## src/rtl/shift_seq.sv

```systemverilog
// Multi-cycle barrel shifter: one fixed power-of-two stage per clock,
// MSB stage first, giving a constant latency for every shift amount.
module shift_seq #(
  parameter int WIDTH = 32,
  parameter int SHW   = 5
) (
  input  logic             clk,
  input  logic             rst,
  input  logic             start,
  input  logic [WIDTH-1:0] a,
  input  logic [SHW-1:0]   shamt,
  input  logic [1:0]       mode,
  output logic             ready,
  output logic             busy,
  output logic             done,
  output logic [WIDTH-1:0] result
);

  typedef enum logic [1:0] {
    IDLE  = 2'd0,
    SHIFT = 2'd1,
    DONE  = 2'd2
  } state_t;

  state_t           state_q, state_d;
  logic [WIDTH-1:0] work_q, work_d;
  logic [WIDTH-1:0] result_q, result_d;
  logic [SHW-1:0]   shamt_q, shamt_d;
  logic [1:0]       mode_q, mode_d;
  logic [SHW-1:0]   k_q, k_d;
  logic [SHW-1:0]   step;
  logic [WIDTH-1:0] shifted;

  // Distance of the current stage is 2^k; it always fits in SHW bits.
  always_comb begin
    step = SHW'(1) << k_q;
    case (mode_q)
      2'b00:   shifted = work_q >> step;
      2'b01:   shifted = work_q << step;
      2'b10:   shifted = $unsigned($signed(work_q) >>> step);
      default: shifted = '0;
    endcase
  end

  always_comb begin
    state_d  = state_q;
    work_d   = work_q;
    result_d = result_q;
    shamt_d  = shamt_q;
    mode_d   = mode_q;
    k_d      = k_q;
    case (state_q)
      IDLE: begin
        if (start) begin
          work_d  = a;
          shamt_d = shamt;
          mode_d  = mode;
          k_d     = SHW'(SHW - 1);
          state_d = SHIFT;
        end
      end
      SHIFT: begin
        if (shamt_q[k_q]) begin
          work_d = shifted;
        end
        k_d = k_q - 1'b1;
        // Last stage: reserved mode is forced to zero whatever shamt was.
        if (k_q == '0) begin
          if (mode_q == 2'b11) begin
            work_d = '0;
          end
          result_d = work_d;
          state_d  = DONE;
        end
      end
      DONE: begin
        state_d = IDLE;
      end
      default: begin
        state_d = IDLE;
      end
    endcase
  end

  always_ff @(posedge clk) begin
    if (rst) begin
      state_q  <= IDLE;
      work_q   <= '0;
      result_q <= '0;
      shamt_q  <= '0;
      mode_q   <= '0;
      k_q      <= '0;
    end else begin
      state_q  <= state_d;
      work_q   <= work_d;
      result_q <= result_d;
      shamt_q  <= shamt_d;
      mode_q   <= mode_d;
      k_q      <= k_d;
    end
  end

  assign ready  = (state_q == IDLE);
  assign busy   = (state_q == SHIFT) || (state_q == DONE);
  assign done   = (state_q == DONE);
  assign result = result_q;

endmodule

```

## config.mk

```make
export PLATFORM = asap7
export DESIGN_NAME = shift_seq
export DESIGN_NICKNAME = d
export VERILOG_FILES = /design/src/rtl/shift_seq.sv
export SDC_FILE = /design/constraint.sdc
export NUM_CORES = 1
export LEC_CHECK = 0
export BUFFER_PORTS_ARGS = -buffer_cell BUFx2_ASAP7_75t_R
export CAP_MARGIN = 20
export CORE_MARGIN = 1
export CORE_UTILIZATION = 56
export CORNER = TC
export CTS_CLUSTER_DIAMETER = 8
export DETAILED_ROUTE_END_ITERATION = 12
export PLACE_DENSITY = 0.79
export REMOVE_ABC_BUFFERS = 1
export SLEW_MARGIN = 20
export SYNTH_ARGS = -nofsm -noshare
export SYNTH_HDL_FRONTEND = slang
export SYNTH_SLANG_ARGS = --single-unit
```

## constraint.sdc

```tcl
# times in ps, capacitances in fF
create_clock -name clk -period 345 [get_ports clk]
set_clock_uncertainty 20 [all_clocks]
set_input_delay 86.25 -clock clk [delete_from_list [all_inputs] [get_ports clk]]
set_output_delay 86.25 -clock clk [all_outputs]
set_load 1 [all_outputs]
```

==> results of run 1 <==
flip-flops by register name (all words and copies together), names as in the netlist:
| name | flops |
|---|---|
| k_q | 5 |
| mode_q | 2 |
| result | 32 |
| shamt_q | 5 |
| state_q | 2 |
| work_q | 32 |
through the flow:
| step | util (%) | hold slack (ps) | std cells |
|---|---|---|---|
| 3_5_place_dp | 67.1 | 32.1 | 1333 |
| 6_report | 71.5 | 21.2 | 1388 |
| 3_3_place_gp | 67.1 | 31.4 | 1333 |
| 2_1_floorplan | - | 30.2 | 938 |
| 4_1_cts | 69.7 | 20.7 | 1365 |
| 5_1_grt | 71.5 | 17.5 | 1388 |
kinds of logic (layout without fill, tap and decap cells):
| group | after synthesis | count (layout) | synth area share (%) |
|---|---|---|---|
| AO/OA/AOI/OAI | 496 | 496 | 49.9 |
| buffers and inverters | 185 | 423 | 9.87 |
| AND/OR/NAND/NOR | 282 | 283 | 21.6 |
| flip-flops | 78 | 78 | 18.7 |
area by class of cell:
class	count	area, sq um
multi-input cells	779	88.3
repair buffers	325	32.8
clock buffers	14	2.19
flip-flops and latches	78	22.8
inverters	82	3.67
fillers	1022	61.1
clock inverters	2	0.175
well taps	108	3.15
per-layer routing:
layer	vias to the layer above	track usage, %	routed length, microns
M1	4408	-	-
M2	6505	38.2	1200
M3	1714	36.1	2080
M4	330	6.90	886
M5	22	6.02	281
M6	2	0	9
M7	-	0.182	4
placed cells by master, fill, tap and decap left out, drive strengths merged:
master | synthesis | routed
BUF | 103 | 339
INV | 82 | 84
OR5 | 2 | 2
AO221 | 29 | 29
OA211 | 82 | 82
NOR3 | 2 | 2
AND4 | 25 | 25
AO33 | 1 | 1
OA222 | 1 | 1
OA21 | 115 | 115
OAI21 | 19 | 19
OR4 | 22 | 22
AND3 | 29 | 29
DFFHQN | 78 | 78
OA31 | 25 | 25
AO32 | 34 | 34
AND2 | 44 | 45
AO22 | 6 | 6
NOR2 | 28 | 28
OA221 | 2 | 2
OAI22 | 11 | 11
AOI22 | 3 | 3
AOI21 | 26 | 26
AOI211 | 9 | 9
AO211 | 5 | 5
OA22 | 16 | 16
AOI221 | 7 | 7
OR3 | 46 | 46
AND5 | 2 | 2
NAND3 | 3 | 3
NAND2 | 51 | 51
AO21 | 96 | 96
OR2 | 28 | 28
AO31 | 9 | 9
power by group through the flow:
stage	clock network (mW)	registers, mW	logic [mW]
floorplan	0	0.389	0.816
global placement	0	0.366	1.23
detailed placement	0	0.366	1.24
CTS	0.232	0.356	1.29
global route	0.242	0.357	1.40
finish	0.235	0.355	1.38
worst min-delay path: cells and delay by family:
family | cells | cell delay (ps)
compound gates | 2 | 24
buf+inv | 1 | 16
synthesized netlist by cell type, drive strengths merged:
cell	number
AOI21	26
NOR2	28
AND4	25
NAND3	3
AOI211	9
INV	82
AOI22	3
BUF	103
OR3	46
NAND2	51
AO33	1
DFFHQN	78
OA31	25
AO22	6
OR5	2
OA21	115
AO211	5
AOI221	7
AND3	29
OA221	2
AO32	34
OAI22	11
AO31	9
AND5	2
OAI21	19
OA211	82
AO221	29
AO21	96
OR2	28
OA22	16
AND2	44
NOR3	2
OR4	22
OA222	1
repair_timing:
action | CTS | global route
pin swaps | 36 | 30
setup buffers | 13 | 17
gates resized for setup | 39 | 40
cloned | 3 | 6
endpoints found under the setup margin | 65 | 65
path summary, 6_finish.rpt:
check,start,end,cells past startpoint
max,k_q[0]$_SDFFE_PP0P_,result[23]$_SDFFE_PP0P_,9
min,a[30],work_q[30]$_SDFFE_PP0P_,3
max reg2reg,k_q[0]$_SDFFE_PP0P_,result[23]$_SDFFE_PP0P_,9
min reg2reg,result[22]$_SDFFE_PP0P_,result[22]$_SDFFE_PP0P_,1
==> flow_metrics.py, run 1 <==
metrics = {
    "finish": {
        "layout.nets": 1317,
        "finalInstanceArea_sq_um": 153,
        "diodes": 0,
        "drive_gt1_share_pct": 54.5,
        "area_growth_pct": 25.6,
    },
    "clock_tree": {
        "htreeDepth": 3,
        "clock_path_buffers": 2,
        "cts.sinks": 78,
        "cts-root-buf": "BUFx4",
        "cts_tree": "built",
        "cts_hold_buffers": 0,
        "cts_buffers": 9,
        "clk_latency_ps": 70,
        "clk_pin_slew_ps": 28,
    },
    "sta": {
        "slew_viol_final": 0,
        "relSlewSlack_pct": 61.9,
        "rsz0062_at_grt": "true",
        "period_needed_ps": 386,
        "fin_ws_ps": -41.3,
        "timing.final.hold_violations": 0,
        "tns_ps": -1827,
        "worstMarginPinSlew_ps": 122,
        "period_share_pct": 112,
        "setup_viol": 65,
        "max_freq_ghz": 2.59,
    },
    "logic_synthesis": {
        "yosys_warnings": 1,
        "ys_ff_latch": 78,
        "netlist.area_leader.share_pct": 18.7,
        "synth_area_sq_um": 122,
        "synthTopCellsByArea": "DFFHQNx1, OA21x2, OA211x2, AO21x1, OA31x2",
        "synth.avg_cell_area_sq_um": 0.117,
        "ys_seq_area_share_pct": 18.7,
        "syn_inst": 1041,
        "yosys.area.top_type": "DFFHQNx1",
        "synthDistinctLibCells": 44,
    },
    "drt": {
        "viasPerCell": 9.35,
        "vias": 13000,
        "antenna_left": 0,
        "drc_errors": 0,
        "drt_wl_total_mm": 4.47,
        "routedWlPerCell_microns": 3.22,
        "drt_iter0_drc": 516,
        "firstDrtPassIters": 4,
    },
    "grt": {
        "grt_pass1_vias": 11000,
        "gr-total-overflow": 0,
        "grt_first_pass_wirelength_mm": 6.25,
        "grt.total_usage_pct": 17.9,
        "grt_start_max_net_pins": 55,
    },
    "flow_run": {
        "max_cap_viol_count": 0,
    },
    "pwr": {
        "ir_worst_vdd_v": 0.00421,
        "power.density_nw_per_um2": 12900,
        "p_int_mw": 1.15,
        "seq_power_share_pct": 18.0,
        "p_leak_nw": 156,
        "power_mw": 1.97,
        "clockPowerShare_pct": 11.9,
        "p_sw_share_pct": 41.7,
        "combPwrFrac_pct": 70.1,
        "p_sw_uw": 823,
    },
    "critical_path": {
        "slowest_delay_ps": 79,
        "start_kind": "register",
        "timing.reg2reg.setup_slack_ps": -41,
        "cp_common_cell": "BUFx6f",
        "end_kind": "register",
        "crit_chain": "BUFx6f, BUFx6f, OA211x2, OAI21x1, BUFx6f, BUFx3, AO32x1, OA31x2, OA21x2",
        "crit_family": "compound AO/OA/AOI/OAI gates",
        "worstPathRequired_ps": 382,
        "critPathSlowestCell": "DFFHQNx3",
        "arrival_ps": 423,
        "path_buf_inv": 4,
        "crit_path_max_fanout": 7,
        "crit_type": "reg -> reg",
    },
    "status": {
        "violations": "negative setup slack",
        "status": "complete, but fails checks",
    },
    "worst_hold_path": {
        "hold_path.class": "in -> reg",
    },
    "placement": {
        "routabilityCongestion": 0.743,
        "io_buffers": 76,
        "placed_area_sq_um": 144,
        "hpwl_mm": 3.26,
        "pre_cts_ws_ps": -33.2,
    },
    "floorplan": {
        "start_util_pct": 56.9,
        "ios": 77,
        "row_count": 54,
        "die_x_microns": 16.8,
        "die_area_sq_um": 281,
        "core-area_sq_um": 214,
        "die_y_microns": 16.8,
    },
}
No activity file was read; power rests on OpenSTA's default activity.
==> inputs of run 2 (changes only) <==
CORE_UTILIZATION = 53   (was 56)
PLACE_DENSITY = 0.76   (was 0.79)
==> run 2 against run 1 <==
The run still ends with negative setup slack unresolved. Global-route usage decreased by 0.49 points. Sequential share of layout area about the same. Via count is 0.85% lower. Clock power is essentially flat. Worst setup slack gained 2.2 ps. Critical endpoint is now result[14]$_SDFFE_PP0P_. Largest cell class unchanged. Largest power group unchanged. Highest routed layer unchanged.
==> flow_metrics.py, run 2 (synthesized netlist as in run 1, its figures left out) <==
metrics = {
    "critical_path": {
        "reg2reg_depth": 10,
        "reg2reg_from": "k_q[3]$_SDFFE_PP0P_",
        "critPathLaunch": "k_q[3]$_SDFFE_PP0P_",
        "cp_common_cell": "BUFx6f",
        "crit_chain": "BUFx6f, NAND3x2, BUFx6f, BUFx6f, OR4x1, OA211x2, AO211x2, AO32x1, AO21x1, AO32x1",
        "crit_path_max_fanout": 7,
        "crit_type": "reg -> reg",
        "arrival_ps": 430,
        "timing.reg2reg.setup_slack_ps": -39,
        "slowest_delay_ps": 73,
        "end_kind": "register",
        "worstPathRequired_ps": 391,
        "start_kind": "register",
        "critPathSlowestCell": "DFFHQNx2",
    },
    "pwr": {
        "ir_worst_vdd_v": 0.00604,
        "power_mw": 1.97,
        "power.density_nw_per_um2": 12900,
        "p_leak_nw": 155,
    },
    "drt": {
        "drc_errors": 0,
        "wl_m2_mm": 1.21,
        "vias": 12900,
        "m4_length_microns": 861,
        "m3_length_mm": 2.02,
        "firstDrtPassIters": 6,
        "drt_iter0_drc": 532,
        "routedWlPerCell_microns": 3.17,
        "viasPerCell": 9.23,
        "antenna_left": 0,
        "drt_wl_total_mm": 4.42,
    },
    "sta": {
        "max_freq_ghz": 2.60,
        "timing.final.hold_violations": 0,
        "relSlewSlack_pct": 62.3,
        "slew_viol_final": 0,
        "worstMarginPinSlew_ps": 121,
        "period_needed_ps": 384,
        "period_share_pct": 111,
        "setup_viol": 65,
        "fin_ws_ps": -39.2,
        "rsz0062_at_grt": "true",
    },
    "floorplan": {
        "die_y_microns": 17.2,
        "core-area_sq_um": 225,
        "die_area_sq_um": 295,
        "die_x_microns": 17.2,
        "start_util_pct": 54.3,
        "ios": 77,
        "row_count": 55,
    },
    "placement": {
        "io_buffers": 76,
        "dpl.cell_count": 1335,
        "routabilityCongestion": 0.718,
        "pre_cts_ws_ps": -32.3,
        "placed_area_sq_um": 144,
        "hpwl_mm": 3.26,
    },
    "clock_tree": {
        "htreeDepth": 3,
        "clock_path_buffers": 2,
        "cts_tree": "built",
        "clk_pin_slew_ps": 32,
        "cts_buffers": 9,
        "cts-root-buf": "BUFx4",
        "cts.sinks": 78,
        "cts_hold_buffers": 0,
        "clk_latency_ps": 71,
    },
    "finish": {
        "diodes": 0,
        "layout_commonest_cell": "BUFx3",
        "area_growth_pct": 25.9,
        "post-route-util_pct": 68.3,
        "drive_gt1_share_pct": 54.7,
        "final_cell_mix": "BUFx3, OA21x2, AO21x1, OA211x2, INVx1",
        "layout.nets": 1322,
        "final_cells": 1395,
        "finalInstanceArea_sq_um": 153,
    },
    "flow_run": {
        "max_cap_viol_count": 0,
    },
    "grt": {
        "grt_pass1_vias": 11400,
        "use_m2_pct": 36.4,
        "busiest_layer": "M2",
        "gr-total-overflow": 0,
        "grt_first_pass_wirelength_mm": 6.38,
        "grt_start_max_net_pins": 27,
        "grt.total_usage_pct": 17.4,
        "m4_usage_pct": 7.66,
        "grtUsagem3_pct": 34.2,
    },
    "status": {
        "status": "complete, but fails checks",
        "violations": "negative setup slack",
    },
    "worst_hold_path": {
        "hold_path_depth": 3,
        "hold_path.class": "in -> reg",
        "min_from": "a[20]",
    },
}
-- run 2: cell count changes in the layout (fill, tap and decap cells not counted), moves of 3 or more --
cell / previous run / this run
BUFx10: 3 / 0
BUFx12f: 9 / 3
BUFx3: 169 / 174
NAND2x2: 5 / 8
NAND2x1: 46 / 43
BUFx4f: 5 / 1
BUFx6f: 61 / 74
-- run 2: critical path: cells and delay by family, from the launching register on --
kind            cells  cell delay, ps
buf+inv             3              72
compound gates      5             155
flops               1              73
simple gates        2              52
-- run 2: final timing paths --
path,to
setup / recovery,result[14]$_SDFFE_PP0P_
hold / removal,work_q[20]$_SDFFE_PP0P_
setup reg to reg,result[14]$_SDFFE_PP0P_
hold reg to reg,result[20]$_SDFFE_PP0P_
-- run 2: power breakdown --
part / internal [mW] / total [mW] / leakage [nW] / switching, mW
Clock: 0.114 / 0.235 / 3.13 / 0.121
Sequential: 0.323 / 0.356 / 17.6 / 0.0329
Combinational: 0.699 / 1.38 / 134 / 0.683
Total: 1.14 / 1.97 / 155 / 0.836
-- run 2: final cells by class --
| cell class | count | area (sq um) |
|---|---|---|
| Multi-Input combinational cell | 778 | 88.4 |
| Fill cell | 1132 | 71.1 |
| Timing Repair Buffer | 331 | 32.7 |
| Sequential cell | 78 | 22.8 |
| Inverter | 82 | 3.63 |
| Tap cell | 110 | 3.21 |
| Clock buffer | 11 | 1.79 |
| Clock inverter | 5 | 0.933 |
-- run 2: what timing repair did --
item                                    CTS  global route
endpoints found under the setup margin   65            65
pin swaps                                72            35
cloned                                    6             0
setup buffers                            34             4
gates resized for setup                  49            15
-- run 2: stage by stage --
step	hold WS (ps)	TNS (ps)
floorplan	30.2	-37250
global placement	32.7	-1233
detailed placement	33.3	-1453
CTS	21.1	-1444
global route	19.6	-2027
finish	20.3	-1843
-- run 2: layer usage --
metal,up-vias,share of wire [%]
M2,6553,27
M1,4417,-
M7,-,0.090
M5,22,6.9
M3,1547,46
M6,2,0.52
M4,330,19
==> inputs of run 3 (changes only) <==
RECOVER_POWER = 50   (was not set)
==> run 3 against run 2 <==
The flow still finishes with violations (negative setup slack). Routed wire length unchanged. Largest cell class unchanged. Via count stayed put. Hold slack did not move. Clock power hardly changed. Worst setup slack is the same.
==> flow_metrics.py, run 3 (synthesized netlist as in run 1, its figures left out) <==
metrics = {
    "status": {
        "status": "complete, but fails checks",
        "violations": "negative setup slack",
    },
    "critical_path": {
        "reg2reg_from": "k_q[3]$_SDFFE_PP0P_",
        "worstPathRequired_ps": 391,
        "cp_common_cell": "BUFx6f",
        "rr_endpoint": "result[14]$_SDFFE_PP0P_",
        "critPathSlowestCell": "DFFHQNx2",
        "crit_type": "reg -> reg",
        "start_kind": "register",
        "crit_path_max_fanout": 7,
        "end_kind": "register",
        "crit_chain": "BUFx6f, NAND3x2, BUFx6f, BUFx6f, OR4x1, OA211x2, AO211x2, AO32x1, AO21x1, AO32x1",
        "arrival_ps": 430,
        "reg2reg_depth": 10,
        "timing.reg2reg.setup_slack_ps": -39,
        "slowest_delay_ps": 73,
    },
    "drt": {
        "vias": 12900,
        "drc_errors": 0,
        "m4_length_microns": 861,
        "antenna_left": 0,
        "top_layer_used": "M7",
        "routedWlPerCell_microns": 3.17,
        "drt_wl_total_mm": 4.42,
        "viasPerCell": 9.23,
        "drt_iter0_drc": 532,
        "firstDrtPassIters": 6,
        "m3_length_mm": 2.02,
        "wl_m2_mm": 1.21,
    },
    "sta": {
        "slew_viol_final": 0,
        "fin_ws_ps": -39.2,
        "timing.final.hold_violations": 0,
        "setup_viol": 65,
        "rsz0062_at_grt": "true",
        "tns_ps": -1848,
        "max_freq_ghz": 2.60,
        "relSlewSlack_pct": 62.3,
        "period_share_pct": 111,
        "period_needed_ps": 384,
        "worstMarginPinSlew_ps": 121,
    },
    "floorplan": {
        "start_util_pct": 54.3,
        "die_y_microns": 17.2,
        "row_count": 55,
        "core-area_sq_um": 225,
        "die_area_sq_um": 295,
        "ios": 77,
        "die_x_microns": 17.2,
    },
    "pwr": {
        "p_int_mw": 1.14,
        "combPwrFrac_pct": 70.1,
        "p_sw_uw": 836,
        "power_mw": 1.97,
        "seq_power_share_pct": 18.0,
        "power.density_nw_per_um2": 12900,
        "clockPowerShare_pct": 11.9,
        "p_sw_share_pct": 42.4,
        "ir_worst_vdd_v": 0.00604,
        "p_leak_nw": 155,
    },
    "clock_tree": {
        "cts_buffers": 9,
        "clk_pin_slew_ps": 32,
        "clock_path_buffers": 2,
        "cts.sinks": 78,
        "cts-root-buf": "BUFx4",
        "clk_latency_ps": 71,
        "htreeDepth": 3,
        "cts_tree": "built",
    },
    "finish": {
        "area_growth_pct": 25.9,
        "post-route-util_pct": 68.3,
        "layout.nets": 1322,
        "drive_gt1_share_pct": 54.6,
        "finalInstanceArea_sq_um": 153,
        "diodes": 0,
        "final_cell_mix": "BUFx3, OA21x2, AO21x1, OA211x2, INVx1",
        "layout_commonest_cell": "BUFx3",
    },
    "grt": {
        "grt.total_usage_pct": 17.4,
        "grt_first_pass_wirelength_mm": 6.38,
        "grt_start_max_net_pins": 27,
        "gr-total-overflow": 0,
        "grt_pass1_vias": 11400,
    },
    "placement": {
        "placed_area_sq_um": 144,
        "routabilityCongestion": 0.718,
        "io_buffers": 76,
        "hpwl_mm": 3.26,
    },
    "flow_run": {
        "max_cap_viol_count": 0,
    },
    "worst_hold_path": {
        "whs_endpoint": "work_q[20]$_SDFFE_PP0P_",
        "hold_path.class": "in -> reg",
        "min_from": "a[20]",
        "hold_path_depth": 3,
    },
}
run 3: cell count changes in the layout (fill, tap and decap cells not counted):
cell,before,now
BUFx3,174,173
INVx2,3,2
INVx1,79,80
BUFx2,78,79
run 3: critical path, delay by kind of cell (launching register included):
kind	cells	cell delay [ps]
compound gates	5	155
buf+inv	3	72
simple gates	2	52
flops	1	73
run 3: timing repair:
item / 4_1_cts / 5_1_grt
pin swaps: 72 / 35
resized for setup: 49 / 15
gates cloned: 6 / 0
hold buffers: 0 / 0
setup endpoints to repair: 65 / 65
setup buffers: 34 / 4
run 3: power groups by stage:
stage	clock network [mW]	registers, mW	logic, mW
floorplan	0	0.389	0.816
global placement	0	0.366	1.23
detailed placement	0	0.366	1.24
CTS	0.231	0.355	1.33
global route	0.238	0.358	1.40
finish	0.235	0.356	1.38
run 3: how the worst max path moves through the flow:
stage	slack, ps	cells after the start	startpoint	to
floorplan	-600	7	k_q[0]$_SDFFE_PP0P_	result[11]$_SDFFE_PP0P_
global placement	-28	9	k_q[3]$_SDFFE_PP0P_	work_q[4]$_SDFFE_PP0P_
detailed placement	-32	10	k_q[2]$_SDFFE_PP0P_	work_q[20]$_SDFFE_PP0P_
CTS	-33	9	k_q[0]$_SDFFE_PP0P_	work_q[20]$_SDFFE_PP0P_
global route	-43	9	k_q[4]$_SDFFE_PP0P_	work_q[4]$_SDFFE_PP0P_
finish	-39	10	k_q[3]$_SDFFE_PP0P_	result[14]$_SDFFE_PP0P_
run 3: through the flow:
| stage | hold slack (ps) | instances | worst slack, ps |
|---|---|---|---|
| after floorplan | 30.2 | 938 | -600 |
| after global placement | 32.7 | 1335 | -28.0 |
| after detailed placement | 33.3 | 1335 | -32.3 |
| after CTS | 21.1 | 1391 | -32.7 |
| after global routing | 19.6 | 1395 | -42.9 |
| final | 20.3 | 1395 | -39.2 |
run 3: area by class of cell:
class                   instances  area [sq um]
well taps                     110          3.21
clock buffers                  11          1.79
clock inverters                 5         0.933
fillers                      1132          71.1
inverters                      82          3.62
flip-flops and latches         78          22.8
repair buffers                331          32.7
multi-input cells             778          88.4
run 3: routing by layer:
layer	up-vias	track usage, %
M7	-	0.230
M6	2	0.0422
M5	22	6.58
M4	330	7.66
M3	1547	34.2
M2	6553	36.4
M1	4417	-
